$ cat config.mk
export PLATFORM = ihp-sg13g2
export DESIGN_NAME = load_store_unit
export DESIGN_NICKNAME = d
export VERILOG_FILES = /design/src/rtl/load_store_unit.sv
export SDC_FILE = /design/constraint.sdc
export NUM_CORES = 1
export LEC_CHECK = 0
export BUFFER_PORTS_ARGS = -buffer_cell sg13g2_buf_4
export CELL_PAD_IN_SITES_DETAIL_PLACEMENT = 0
export CELL_PAD_IN_SITES_GLOBAL_PLACEMENT = 1
export CORE_ASPECT_RATIO = 0.7
export CORE_MARGIN = 20
export CORE_UTILIZATION = 40
export CTS_CLUSTER_DIAMETER = 40
export DETAILED_ROUTE_END_ITERATION = 8
export HOLD_SLACK_MARGIN = 0.06
export PLACE_DENSITY_LB_ADDON = 0.05
export RECOVER_POWER = 100
export SLEW_MARGIN = 20
export SYNTH_ARGS = -nofsm -noshare
export SYNTH_HDL_FRONTEND = slang
export SYNTH_SLANG_ARGS = --single-unit
$ cat constraint.sdc
create_clock -name clk -period 1.3 [get_ports clk]
set_input_delay 0.26 -clock clk [delete_from_list [all_inputs] [get_ports clk]]
set_output_delay 0.26 -clock clk [all_outputs]
set_load 0.01 [all_outputs]
$ cat src/rtl/load_store_unit.sv
// Byte/half/word load-store unit between a core request port and a single-port data memory.
// Optional build macro LSU_MISALIGN_TRAP_EN: reject misaligned half/word accesses instead of aligning them.
module load_store_unit #(
  parameter int READ_LATENCY = 1
) (
  input  logic        clk,
  input  logic        rstn,
  input  logic        req_valid,
  output logic        req_ready,
  input  logic        req_we,
  input  logic [1:0]  req_size,
  input  logic        req_unsigned,
  input  logic [31:0] req_addr,
  input  logic [31:0] req_wdata,
  output logic        resp_valid,
  output logic [31:0] resp_rdata,
  output logic        resp_err,
  output logic [31:0] mem_addr,
  output logic [31:0] mem_din,
  output logic [3:0]  mem_we,
  input  logic [31:0] mem_dout
);

  localparam logic [1:0] SZ_BYTE = 2'b00;
  localparam logic [1:0] SZ_HALF = 2'b01;
  localparam logic [1:0] SZ_WORD = 2'b10;
  localparam logic [1:0] WAIT_INIT = 2'(READ_LATENCY - 1);

  typedef enum logic [2:0] {
    IDLE  = 3'd0,
    WRITE = 3'd1,
    READ  = 3'd2,
    WAIT  = 3'd3,
    RESP  = 3'd4
  } state_t;

  state_t      state;
  logic [1:0]  size_q;
  logic        uns_q;
  logic [1:0]  lane_q;
  logic [1:0]  wait_cnt;

  logic        req_fire;
  logic        req_err;
  logic [1:0]  eff_lane;
  logic [3:0]  store_be;
  logic [31:0] store_dat;

  logic [7:0]  ld_byte;
  logic [15:0] ld_half;
  logic [31:0] ld_ext;

  assign req_ready = (state == IDLE);
  assign req_fire  = req_valid && req_ready;

  // Request decode: legality, effective lane after alignment, store lanes and replicated data.
  always_comb begin
    req_err   = (req_size == 2'b11);
    eff_lane  = req_addr[1:0];
    store_be  = 4'b0000;
    store_dat = req_wdata;
`ifdef LSU_MISALIGN_TRAP_EN
    if ((req_size == SZ_HALF && req_addr[0]) ||
        (req_size == SZ_WORD && req_addr[1:0] != 2'b00))
      req_err = 1'b1;
`else
    if (req_size == SZ_HALF)
      eff_lane = {req_addr[1], 1'b0};
    else if (req_size == SZ_WORD)
      eff_lane = 2'b00;
`endif
    case (req_size)
      SZ_BYTE: begin
        store_be  = 4'b0001 << eff_lane;
        store_dat = {4{req_wdata[7:0]}};
      end
      SZ_HALF: begin
        store_be  = 4'b0011 << {eff_lane[1], 1'b0};
        store_dat = {2{req_wdata[15:0]}};
      end
      SZ_WORD: begin
        store_be  = 4'b1111;
        store_dat = req_wdata;
      end
      default: begin
        store_be  = 4'b0000;
        store_dat = req_wdata;
      end
    endcase
  end

  // Load lane select and extension from the raw memory word.
  always_comb begin
    ld_byte = 8'h00;
    ld_half = lane_q[1] ? mem_dout[31:16] : mem_dout[15:0];
    case (lane_q)
      2'd0:    ld_byte = mem_dout[7:0];
      2'd1:    ld_byte = mem_dout[15:8];
      2'd2:    ld_byte = mem_dout[23:16];
      default: ld_byte = mem_dout[31:24];
    endcase
    case (size_q)
      SZ_BYTE: ld_ext = uns_q ? {24'h0, ld_byte} : {{24{ld_byte[7]}}, ld_byte};
      SZ_HALF: ld_ext = uns_q ? {16'h0, ld_half} : {{16{ld_half[15]}}, ld_half};
      default: ld_ext = mem_dout;
    endcase
  end

  always_ff @(posedge clk) begin
    if (!rstn) begin
      state      <= IDLE;
      size_q     <= 2'b00;
      uns_q      <= 1'b0;
      lane_q     <= 2'b00;
      wait_cnt   <= 2'b00;
      resp_valid <= 1'b0;
      resp_err   <= 1'b0;
      resp_rdata <= 32'h0;
      mem_addr   <= 32'h0;
      mem_din    <= 32'h0;
      mem_we     <= 4'b0000;
    end else begin
      case (state)
        IDLE: begin
          resp_valid <= 1'b0;
          resp_err   <= 1'b0;
          resp_rdata <= 32'h0;
          mem_we     <= 4'b0000;
          if (req_fire) begin
            size_q <= req_size;
            uns_q  <= req_unsigned;
            lane_q <= eff_lane;
            if (req_err) begin
              // Rejected accesses never touch memory and complete on the next cycle.
              state      <= RESP;
              resp_valid <= 1'b1;
              resp_err   <= 1'b1;
            end else if (req_we) begin
              state    <= WRITE;
              mem_addr <= {req_addr[31:2], 2'b00};
              mem_din  <= store_dat;
              mem_we   <= store_be;
            end else begin
              state    <= READ;
              mem_addr <= {req_addr[31:2], 2'b00};
            end
          end
        end
        WRITE: begin
          state      <= RESP;
          mem_we     <= 4'b0000;
          resp_valid <= 1'b1;
          resp_err   <= 1'b0;
          resp_rdata <= 32'h0;
        end
        READ: begin
          state    <= WAIT;
          wait_cnt <= WAIT_INIT;
        end
        WAIT: begin
          if (wait_cnt == 2'd0) begin
            state      <= RESP;
            resp_valid <= 1'b1;
            resp_err   <= 1'b0;
            resp_rdata <= ld_ext;
          end else begin
            wait_cnt <= wait_cnt - 2'd1;
          end
        end
        RESP: begin
          state      <= IDLE;
          resp_valid <= 1'b0;
          resp_err   <= 1'b0;
          resp_rdata <= 32'h0;
        end
        default: begin
          state      <= IDLE;
          resp_valid <= 1'b0;
          mem_we     <= 4'b0000;
        end
      endcase
    end
  end

endmodule

After elaboration in Yosys (flattened, before gate mapping)
Cells that the tools add are included.
Widths: inputs -> output; s select.
{ "totals": {"reg_bits": 110, "in_bits": 103, "output_inout_bits": 103, "word_cells": 77} }
{ "classes": {"addsub": 1, "eq_ne": 13, "shifts": 2, "mux": 28, "bitwise_logic": 2, "reduce_logical": 20} }
{ "ops": {"columns": ["op", "count"], "rows": [
  ["$pmux 32 s2", 3],
  ["$mux 32", 3],
  ["$pmux 8 s3", 1],
  ["$mux 16", 1],
  ["$mux 4", 3],
  ["$pmux 3 s4", 1],
  ["$pmux 4 s3", 1],
  ["$reduce_and 2->1", 6],
  ["$mux 3", 3],
  ["$logic_not 2->1", 4],
  ["$mux 2", 4],
  ["$pmux 4 s2", 1],
  ["$eq 2x1->1 const B", 3],
  ["$eq 2x2->1 const B", 3],
  ["$eq 3x2->1 const B", 2],
  ["$reduce_or 3->1", 2],
  ["$mux 1", 4],
  ["$ne 2x2->1 const B", 2],
  ["$pmux 1 s4", 1],
  ["$pmux 2 s2", 1],
  ["$reduce_and 4->1", 1],
  ["$reduce_bool 2->1", 2],
  ["$shl 1x2->4 const A", 1],
  ["$shl 2x2->4 const A", 1],
  ["11 further kinds", 12]
]} }

Logic depth before layout (Yosys ltp)
Gate-level depths: netlist of the first run.
{ "logic_depth": {"ltp_word": 9, "ltp_mapped": 10} }

Least setup slack after synthesis of the first run
No wires, ideal clock.
{ "synth_path": {"path_kind": "input to register", "from": "input port req_size[1]", "to": "register mem_din[16]", "setup_time_ns": 0.126, "t_arrival_ns": 1.018, "path_slack_ns": 0.156, "stages": 10, "n_path_buf": 5, "path_cell_list": "buf_2 nand2_1 buf_1 nand3_1 buf_2 nor2_2 buf_8 buf_8 nand2_1 a21oi_1"} }
{ "synth_between": {"elab_chain_len": 3, "elab_cells_between_ends": 6, "cone_classes": "2 x eq/ne; 1 x mux; 1 x bitwise; 2 x reduce/logical"} }
{ "synth_rtl": {"columns": ["element", "line", "text"], "rows": [
  ["start, declared", "11", "input logic [1:0] req_size,"],
  ["$eq 2x2->1", "58", "req_err = (req_size == 2'b11);"],
  ["$not 1->1 (no source line)", null, null],
  ["$reduce_and 4->1 (no source line)", null, null],
  ["end signal, assigned", "141", "mem_din <= store_dat;"],
  ["end, declared", "19", "output logic [31:0] mem_din,"]
]} }
Parallel ways exist; a longest one is shown, timed or not.
A chain may end at the register's enable or synchronous reset.

Final worst setup path of the first run
{ "layout_path": {"from": "register state[1]", "to": "output port req_ready"} }
{ "layout_between": {"elab_chain_len": 1} }
{ "layout_rtl": {"columns": ["element", "line", "text"], "rows": [
  ["start, declared", "37", "state_t state;"],
  ["start signal, assigned", "111", "state <= IDLE;"],
  ["start signal, assigned", "135", "state <= RESP;"],
  ["start signal, assigned", "139", "state <= WRITE;"],
  ["$logic_not 3->1", "53", "assign req_ready = (state == IDLE);"],
  ["end, declared", "9", "output logic req_ready,"]
]} }
Every way passes these cells.

==> key figures, run 1 <==
Worst setup path
  • Critical Path Source Type: flop
  • Max Fanout on Critical Path: 5
  • Critical path class: flop to primary output
  • Arrival time of data at the critical path endpoint: 0.98 ns
  • FF-to-FF setup slack: 0.08 ns
  • Worst flop-to-flop path startpoint: state[1]
  • Worst setup startpoint: state[1]
  • Cell count of the worst reg-to-reg path: 8
  • Capture point of the worst path: req_ready
  • Worst path required time: 1.04 ns
  • Endpoint of the worst register-to-register path: mem_din[10]
  • CP Capture Type: primary output

Power
  • Leakage Power: 697 nW
  • Switching portion of total power: 18.0%
  • Peak ir drop on the vdd network: 0.00765 V
  • Share of power burned in the clock network: 32.4%
  • Sequential power share: 56.1%
  • Sw Pwr: 1.55 mW
  • Proportion of power drawn by combinational gates: 11.5%
  • Cell Int Power: 7.08 mW
  • Pwr/cell area: 595 mW/mm^2

Routing
  • Residual DRC count: 0
  • Routed via count: 5529
  • Wire length after detailed routing: 27200 um
  • Number of nets with antenna violations after routing: 0
  • Number of DRC markers in iteration 0: 228
  • Number of detailed-routing iterations run before antenna repair: 5
  • Via-to-Cell Ratio: 5.52
  • DR WL/cell: 27.1 um

Timing
  • Final count of negative-setup-slack endpoints: 0
  • Final worst path period share: 95.6%
  • Transition time at the pin with the least slew margin: 0.233 ns
  • Upper clock frequency limit: 805 MHz
  • Number of hold violations in the final report: 0
  • Relative slew slack: 90.7%
  • Final Slew Violations: 0
  • Number of max-fanout violations in the final report: 1
  • Final worst clock skew: 0.00747 ns
  • Min cycle time layout: 1.24 ns

CTS
  • Clock sink count: 110
  • TritonCTS clock tree: done
  • Post-CTS Hold Fix Bufs: 0
  • Insertion delay of the later-clocked pin in the worst-skew pair: 0.30 ns
  • Root Buffer: sg13g2_buf_8
  • Inserted Clock Buffers: 17
  • Buffer depth of the longest clock path: 2
  • Reg clk slew, reported paths: 0.03 ns
  • H-tree levels: 4

Floorplanning
  • Tap Cells: 0
  • Starting density of the core: 41.5%
  • Die footprint: 0.0398 sq mm
  • Count of pins on the block boundary: 206
  • Number of rows created at floorplan: 34
  • Core region area: 0.0244 sq mm
  • Chip height: 173 um
  • Die Wd: 230 um

Finish
  • Area taken by multi-input logic gates: 0.00410 sq mm
  • Top library cells by usage in the layout, fill and taps aside: sg13g2_buf_1, sg13g2_a21oi_1, sg13g2_nand2_1
  • Total Nets Final: 1105
  • Layout cell share with drive strength beyond 1: 14.3%
  • Most common library cell in the layout ignoring fill and taps: sg13g2_buf_1
  • Final Core Density: 59.5%
  • Register Area: 0.00539 sq mm
  • Layout fillers: 1352
  • Layout overhead on the synthesized area: 43.4%
  • Antenna cells: 0
  • Post-route cell area: 0.0145 sq mm

Global route
  • Initial antenna violation count: 0
  • Via count of the first global-routing pass: 5860
  • Global-route wire length before repair: 40800 um
  • Metal3 track demand over resource in global routing: 15.1%
  • Pin count of the biggest net entering global routing: 17
  • Metal4 usage: 0.269%
  • Grt ovf: 0
  • Most utilized layer in the global route result: Metal2
  • Metal2 capacity usage during global routing: 20.9%
  • Global router's overall resource usage: 8.94%

Synth
  • Number of storage elements in the synthesis netlist: 110
  • Post-synthesis cell count: 630
  • Post-synth top flop: sg13g2_dfrbpq_1
  • Post-synthesis average cell area: 16.1 sq um
  • Sequential share of the synthesized area: 53.3%
  • Summed instance area of the synthesized netlist: 0.0101 sq mm
  • Number of distinct library cell variants in the gate-level netlist after synthesis: 27
  • Number of warning messages in the yosys log: 1

Place
  • Area after detailed placement: 0.0141 sq mm
  • Port Buffer Count: 203
  • Placer Congestion: 0.538
  • Final HPWL DP: 22900 um

Job
  • Number of violations of the max-capacitance limit: 0

Min path
  • Worst hold path class: input pin to flop

Status
  • Run status: complete, but fails checks
  • Violations in the final reports: max-fanout violations
-- power groups by stage --
stage	clock (mW)	combinational, mW	sequential, mW
floorplan	0	0.484	4.89
global route	2.97	1.10	4.85
CTS	2.86	1.05	4.85
global placement	0	1.03	4.89
finish	2.80	0.995	4.84
detailed placement	0	1.04	4.89
-- routing by layer --
metal	share of wire, %	wire length (um)	vias up
Metal2	51	14000	2527
Metal5	0	0	-
Metal3	47	12600	95
Metal1	-	-	2907
Metal4	2.0	543	0
-- layout make-up --
type | instances | share of cell area (%)
Clock inverter | 2 | 0.0750
Multi-Input combinational cell | 446 | 28.3
Clock buffer | 17 | 5.16
Timing Repair Buffer | 303 | 23.3
Tie cell | 112 | 5.60
Sequential cell | 110 | 37.2
Inverter | 12 | 0.450
-- metrics by stage --
| stage | power, mW | worst slack [ns] | hold slack [ns] | TNS (ns) | instances |
|---|---|---|---|---|---|
| 6_report | 8.63 | 0.0576 | 0.126 | 0 | 1002 |
| 5_1_grt | 8.92 | -0.000571 | 0.120 | -0.000571 | 1002 |
| 4_1_cts | 8.76 | 0.00850 | 0.111 | 0 | 996 |
| 3_5_place_dp | 5.93 | 0.00771 | 0.294 | 0 | 977 |
| 3_3_place_gp | 5.91 | 0.0514 | 0.287 | 0 | 977 |
| 2_1_floorplan | 5.37 | 0.156 | 0.283 | 0 | 740 |
-- critical path, cell delays in order (launching register included) --
cell	delay, ns
sg13g2_dfrbpq_1	0.22
sg13g2_nor3_2	0.19
sg13g2_buf_1	0.12
sg13g2_buf_1	0.07
sg13g2_buf_1	0.10
-- how the worst min path moves through the flow --
stage / start / to / cells past startpoint
floorplan: lane_q[0] / lane_q[0] / 2
global placement: mem_din[21] / mem_din[21] / 2
detailed placement: resp_rdata[3] / resp_rdata[3] / 2
CTS: rstn / state[2] / 3
global route: rstn / resp_valid / 3
finish: rstn / state[2] / 3
-- cell families (layout without fill, tap and decap cells) --
family / after synthesis / in the layout / share of synthesized area, %
AND/OR/NAND/NOR: 217 / 217 / 17.1
AO/OA/AOI/OAI: 212 / 212 / 20.4
flip-flops: 110 / 110 / 53.3
buffers and inverters: 72 / 334 / 6.08
multiplexers: 17 / 17 / 3.05
other: 2 / 112 / 0.143
-- Yosys cell counts (all sizes together) (2+ instances only) --
cell	count	area [sq um]
nor2b	18	163
nor3	3	41.7
dfrbpq	110	5390
and2	3	27.2
buf	60	550
inv	12	65.3
a21oi	134	1220
nand3	33	299
a22oi	26	282
o21ai	34	308
mux2	17	308
nand4	2	21.8
nor2	32	240
a221oi	17	247
nand2b	2	18.1
or2	2	18.1
nand2	120	871
-- flip-flops by register name, indices dropped and copies added, names as in the netlist --
register,count
lane_q,2
mem_addr,30
mem_din,32
mem_we,4
resp_err,1
resp_rdata,32
resp_valid,1
size_q,2
state,3
uns_q,1
wait_cnt,2
-- timing repair --
item,in CTS,in global routing
endpoints found under the hold margin,0,0
gates resized for setup,0,6
setup buffers,0,6
endpoints found under the setup margin,0,57
No activity file was read; power rests on OpenSTA's default activity.
==> inputs of run 2 (changes only) <==
Settings changed: CORE_UTILIZATION 40 to 41, CTS_BUF_LIST set to sg13g2_buf_4, SLEW_MARGIN 20 to 10.
==> run 2 against run 1 <==
Effect of this change: the flow still finishes with violations (max-fanout violations); worst setup slack better by 0.029 ns; die area is 1.9% lower; clock skew is 0.0027 ns higher; hold slack worse by 0.0057 ns; register-to-register slack hardly changed; core utilization is 1.6 points lower; combinational power is 2% lower; flip-flop and latch count stayed put; sequential power hardly changed; power is 19% lower; highest routed layer unchanged.
==> key figures, run 2 (synthesized netlist as in run 1, its figures left out) <==
CTS
  • Insertion delay of the later-clocked pin in the worst-skew pair: 0.30 ns
  • Reg clk slew, reported paths: 0.06 ns
  • TritonCTS clock tree: done
  • Inserted Clock Buffers: 17
  • Buffer depth of the longest clock path: 2
  • Clock sink count: 110
  • Root Buffer: sg13g2_buf_4
  • Post-CTS Hold Fix Bufs: 0
  • H-tree levels: 4

Floorplanning
  • Die Wd: 228 um
  • Starting density of the core: 42.1%
  • Count of pins on the block boundary: 206
  • Die footprint: 0.0391 sq mm
  • Tap Cells: 0
  • Number of rows created at floorplan: 34
  • Chip height: 171 um
  • Core region area: 0.0241 sq mm

Routing
  • Number of DRC markers in iteration 0: 216
  • DR WL/cell: 26.9 um
  • Number of detailed-routing iterations run before antenna repair: 4
  • Wire length after detailed routing: 26800 um
  • Residual DRC count: 0
  • Number of nets with antenna violations after routing: 0
  • Via-to-Cell Ratio: 5.53
  • Routed via count: 5492

Place
  • Final HPWL DP: 22700 um
  • Placer Congestion: 0.555
  • Port Buffer Count: 203
  • Area after detailed placement: 0.0141 sq mm
  • Pre-CTS setup slack: 0.0137 ns

Worst setup path
  • Maximum cell stage delay along the critical path: 0.25 ns
  • Max Fanout on Critical Path: 6
  • Worst path required time: 1.43 ns
  • Critical Path Source Type: flop
  • Crit-path leading delay family: compound AO/OA/AOI/OAI gates
  • Endpoint of the worst register-to-register path: resp_rdata[14]
  • Worst flop-to-flop path startpoint: lane_q[1]
  • CP Capture Type: flop
  • Max stage delay cell, worst path: sg13g2_dfrbpq_1
  • FF-to-FF setup slack: 0.09 ns
  • Crit-path most repeated cell: sg13g2_a221oi_1
  • Sum of buffers and inverters on the critical path: 1
  • Critical Path, Cell by Cell: nor2b_2 -> buf_1 -> a21oi_1 -> nor2_1 -> a221oi_1 -> a221oi_1
  • Critical path class: flop to flop
  • Cell count of the worst reg-to-reg path: 6
  • Arrival time of data at the critical path endpoint: 1.35 ns

Power
  • Proportion of power drawn by combinational gates: 14.0%
  • Leakage Power: 699 nW
  • Sw Pwr: 1.33 mW
  • Peak ir drop on the vdd network: 0.0100 V
  • Switching portion of total power: 19.0%
  • Share of power burned in the clock network: 17.3%
  • Sequential power share: 68.7%
  • Pwr/cell area: 503 mW/mm^2
  • Cell Int Power: 5.67 mW

Timing
  • Relative slew slack: 91.2%
  • Worst Slack Setup Final: 0.0863 ns
  • Final worst clock skew: 0.0102 ns
  • Upper clock frequency limit: 824 MHz
  • RSZ-0062 raised after global routing: false
  • Final count of negative-setup-slack endpoints: 0
  • Final worst path period share: 93.4%
  • Final Slew Violations: 0
  • Transition time at the pin with the least slew margin: 0.220 ns
  • Number of max-fanout violations in the final report: 1
  • Number of hold violations in the final report: 0
  • Min cycle time layout: 1.21 ns
  • Setup_tns: 0 ns

Global route
  • Grt ovf: 0
  • Global-route wire length before repair: 40700 um
  • Initial antenna violation count: 0
  • Global router's overall resource usage: 9.18%
  • Pin count of the biggest net entering global routing: 17
  • Metal4 usage: 0%
  • Metal2 capacity usage during global routing: 22.1%
  • Via count of the first global-routing pass: 5880
  • Most utilized layer in the global route result: Metal2
  • Metal3 track demand over resource in global routing: 15.4%

Min path
  • Hold Path End: state[2]
  • Worst hold start: rstn
  • Worst hold path class: input pin to flop
  • Worst hold stages: 3

Finish
  • Largest registers in the final layout: mem_din x32, resp_rdata x32, mem_addr x30
  • Post-route cell area: 0.0139 sq mm
  • Layout overhead on the synthesized area: 37.7%
  • Area taken by multi-input logic gates: 0.00411 sq mm
  • Layout fillers: 1353
  • Layout cell share with drive strength beyond 1: 15.0%
  • Most common library cell in the layout ignoring fill and taps: sg13g2_a21oi_1
  • Total Nets Final: 1097
  • Top library cells by usage in the layout, fill and taps aside: sg13g2_a21oi_1, sg13g2_buf_1, sg13g2_buf_4
  • Antenna cells: 0
  • Register Area: 0.00539 sq mm

Status
  • Violations in the final reports: max-fanout violations
  • Run status: complete, but fails checks

Job
  • Number of violations of the max-capacitance limit: 0
-- run 2: through the flow --
stage	util, %	power (mW)	hold slack, ns	cells
floorplan	-	5.37	0.283	740
global placement	58.4	5.89	0.289	971
detailed placement	58.4	5.91	0.294	971
CTS	59.5	7.12	0.102	990
global route	57.9	7.26	0.0674	994
finish	57.9	7.00	0.120	994
-- run 2: timing repair --
action,in CTS,in global routing
resized for setup,2,7
pin swaps,0,3
setup endpoints to repair,2,48
setup buffers,0,4
-- run 2: power groups by stage --
stage	clock network (mW)	logic, mW	registers, mW
3_3_place_gp	0	1.01	4.89
6_report	1.22	0.980	4.81
2_1_floorplan	0	0.484	4.89
3_5_place_dp	0	1.02	4.89
5_1_grt	1.37	1.09	4.81
4_1_cts	1.27	1.03	4.82
-- run 2: per-layer routing --
| metal | routed length (um) | share of wire (%) |
|---|---|---|
| Metal4 | 636 | 2.4 |
| Metal5 | 0 | 0 |
| Metal2 | 13400 | 50 |
| Metal3 | 12700 | 47 |
-- run 2: worst max path at each step --
stage,from,end,slack [ns],cells past startpoint
6_report,lane_q[1],resp_rdata[14],0.09,6
5_1_grt,state[1],req_ready,0.001,3
4_1_cts,state[0],req_ready,0.006,3
3_5_place_dp,req_size[1],mem_addr[14],0.01,7
2_1_floorplan,req_size[1],mem_din[16],0.16,10
3_3_place_gp,state[0],resp_valid,0.01,5
-- run 2: cell type report --
cell class,count,share of cell area (%)
flip-flops and latches,110,38.7
multi-input cells,446,29.5
repair buffers,295,23.7
tie cells,112,5.83
clock buffers,17,1.77
inverters,12,0.469
clock inverters,2,0.0781
-- run 2: worst register-to-register path: stages, from the launching register on --
cell	delay [ns]
sg13g2_dfrbpq_1	0.25
sg13g2_nor2b_2	0.16
sg13g2_buf_1	0.15
sg13g2_a21oi_1	0.10
sg13g2_nor2_1	0.09
sg13g2_a221oi_1	0.07
sg13g2_a221oi_1	0.22
==> inputs of run 3 (changes only) <==
==> constraint.sdc (replaced) <==
create_clock -name clk -period 1.3 [get_ports clk]
set_input_delay 0.195 -clock clk [delete_from_list [all_inputs] [get_ports clk]]
set_output_delay 0.195 -clock clk [all_outputs]
set_load 0.01 [all_outputs]
==> run 3 against run 2 <==
Effect of this change: register-to-register slack about the same; clock power about the same; clock skew about the same; critical path depth decreased by 1; worst setup slack got worse by 0.0056 ns; the run still ends with max-fanout violations unresolved; largest power group unchanged; combinational power increased by 6%.
==> key figures, run 3 (synthesized netlist as in run 1, its figures left out) <==
Routing
  • Number of nets with antenna violations after routing: 0
  • Number of DRC markers in iteration 0: 179
  • Metal4 Wirelength: 326 um
  • Metal3 routed wirelength: 12900 um
  • Via-to-Cell Ratio: 5.43
  • Routed via count: 5536
  • Uppermost metal layer occupied by signal nets: Metal4
  • Wire length after detailed routing: 26900 um
  • Residual DRC count: 0
  • Length of routed wiring on Metal2: 13700 um
  • DR WL/cell: 26.4 um
  • Number of detailed-routing iterations run before antenna repair: 4

Min path
  • Worst hold stages: 3
  • Worst hold start: req_addr[7]
  • Hold Path End: mem_addr[7]
  • Worst hold path class: input pin to flop

Global route
  • Global router's overall resource usage: 9.08%
  • Grt ovf: 0
  • Initial antenna violation count: 0
  • Global-route wire length before repair: 40300 um
  • Pin count of the biggest net entering global routing: 17
  • Via count of the first global-routing pass: 5909

Power
  • Peak ir drop on the vdd network: 0.00853 V
  • Pwr/cell area: 488 mW/mm^2
  • Leakage Power: 684 nW

Worst setup path
  • Cell count of the worst reg-to-reg path: 5
  • Worst flop-to-flop path startpoint: state[1]
  • Max Fanout on Critical Path: 8
  • Crit-path leading delay family: simple AND/OR/NAND/NOR gates
  • Critical Path, Cell by Cell: nor3_2 -> and2_1 -> buf_1 -> a22oi_1 -> a21oi_1
  • FF-to-FF setup slack: 0.08 ns
  • Sum of buffers and inverters on the critical path: 1
  • CP Capture Type: flop
  • Arrival time of data at the critical path endpoint: 1.38 ns
  • Max stage delay cell, worst path: sg13g2_and2_1
  • Maximum cell stage delay along the critical path: 0.24 ns
  • Critical path class: flop to flop
  • Critical Path Source Type: flop
  • Worst path required time: 1.46 ns
  • Endpoint of the worst register-to-register path: resp_valid

CTS
  • Root Buffer: sg13g2_buf_4
  • Clock sink count: 110
  • Inserted Clock Buffers: 17
  • H-tree levels: 4
  • TritonCTS clock tree: done
  • Insertion delay of the later-clocked pin in the worst-skew pair: 0.30 ns
  • Reg clk slew, reported paths: 0.05 ns
  • Buffer depth of the longest clock path: 2

Floorplanning
  • Starting density of the core: 42.1%
  • Number of rows created at floorplan: 34
  • Core region area: 0.0241 sq mm
  • Count of pins on the block boundary: 206
  • Chip height: 171 um
  • Die footprint: 0.0391 sq mm
  • Die Wd: 228 um
  • Tap Cells: 0

Finish
  • Layout overhead on the synthesized area: 42.6%
  • Register Area: 0.00539 sq mm
  • Antenna cells: 0
  • Most common library cell in the layout ignoring fill and taps: sg13g2_a21oi_1
  • Layout fillers: 1292
  • Total Nets Final: 1122
  • Final Core Density: 60.0%
  • Top library cells by usage in the layout, fill and taps aside: sg13g2_a21oi_1, sg13g2_buf_1, sg13g2_buf_4
  • Post-route cell area: 0.0144 sq mm
  • Area taken by multi-input logic gates: 0.00411 sq mm
  • Largest registers in the final layout: mem_din x32, resp_rdata x32, mem_addr x30
  • Layout cell share with drive strength beyond 1: 14.0%

Place
  • Final HPWL DP: 22700 um
  • Placer Congestion: 0.559
  • Pre-CTS setup slack: 0.0667 ns
  • Area after detailed placement: 0.0141 sq mm
  • Port Buffer Count: 203

Timing
  • Setup_tns: 0 ns
  • Number of max-fanout violations in the final report: 1
  • Final worst path period share: 93.8%
  • Final Slew Violations: 0
  • Transition time at the pin with the least slew margin: 0.222 ns
  • Final worst clock skew: 0.0105 ns
  • Number of hold violations in the final report: 0
  • RSZ-0062 raised after global routing: false
  • Relative slew slack: 91.2%
  • Upper clock frequency limit: 820 MHz
  • Final count of negative-setup-slack endpoints: 0
  • Hold_ws: 0.0813 ns
  • Worst Slack Setup Final: 0.0807 ns
  • Min cycle time layout: 1.22 ns

Status
  • Run status: complete, but fails checks
  • Violations in the final reports: max-fanout violations

Job
  • Number of violations of the max-capacitance limit: 0
## run 3: how the worst max path moves through the flow
| stage | slack (ns) | cells after the start | to | start |
|---|---|---|---|---|
| 6_report | 0.08 | 5 | resp_valid | state[1] |
| 5_1_grt | 0.007 | 6 | resp_rdata[18] | state[0] |
| 4_1_cts | 0.05 | 5 | resp_rdata[0] | lane_q[1] |
| 3_5_place_dp | 0.07 | 5 | resp_rdata[0] | lane_q[1] |
| 3_3_place_gp | 0.09 | 6 | resp_rdata[13] | lane_q[1] |
| 2_1_floorplan | 0.18 | 9 | mem_din[16] | state[0] |
## run 3: worst register-to-register path, stage by stage, from the launching register on
cell and delay, ns:
sg13g2_dfrbpq_1 0.23, sg13g2_nor3_2 0.17, sg13g2_and2_1 0.24, sg13g2_buf_1 0.21
sg13g2_a22oi_1 0.14, sg13g2_a21oi_1 0.11
## run 3: power breakdown
| part | total [mW] | internal (mW) | switching, mW |
|---|---|---|---|
| registers | 4.81 | 4.75 | 0.0596 |
| logic | 1.04 | 0.484 | 0.552 |
| clock network | 1.20 | 0.484 | 0.711 |
| total | 7.04 | 5.72 | 1.32 |
## run 3: cell type report
type                    instances  area share, %
repair buffers                320           26.3
clock inverters                 2         0.0754
inverters                      12          0.452
multi-input cells             446           28.5
tie cells                     112           5.63
flip-flops and latches        110           37.3
clock buffers                  17           1.71
## run 3: through the flow
step	power, mW	cells
floorplan	5.37	740
global placement	5.91	972
detailed placement	5.93	972
CTS	7.11	998
global route	7.31	1019
finish	7.04	1019
## run 3: metal layers
layer | vias up | global-route usage [%]
Metal2 | 2507 | 21.0
Metal5 | - | 0
Metal1 | 2949 | -
Metal4 | 0 | 0
Metal3 | 80 | 15.9
## run 3: timing repair
action                     CTS  global route
setup endpoints to repair    0            20
hold endpoints to repair     8            21
hold buffers                 7            21
setup buffers                0             0
resized for setup            0             4
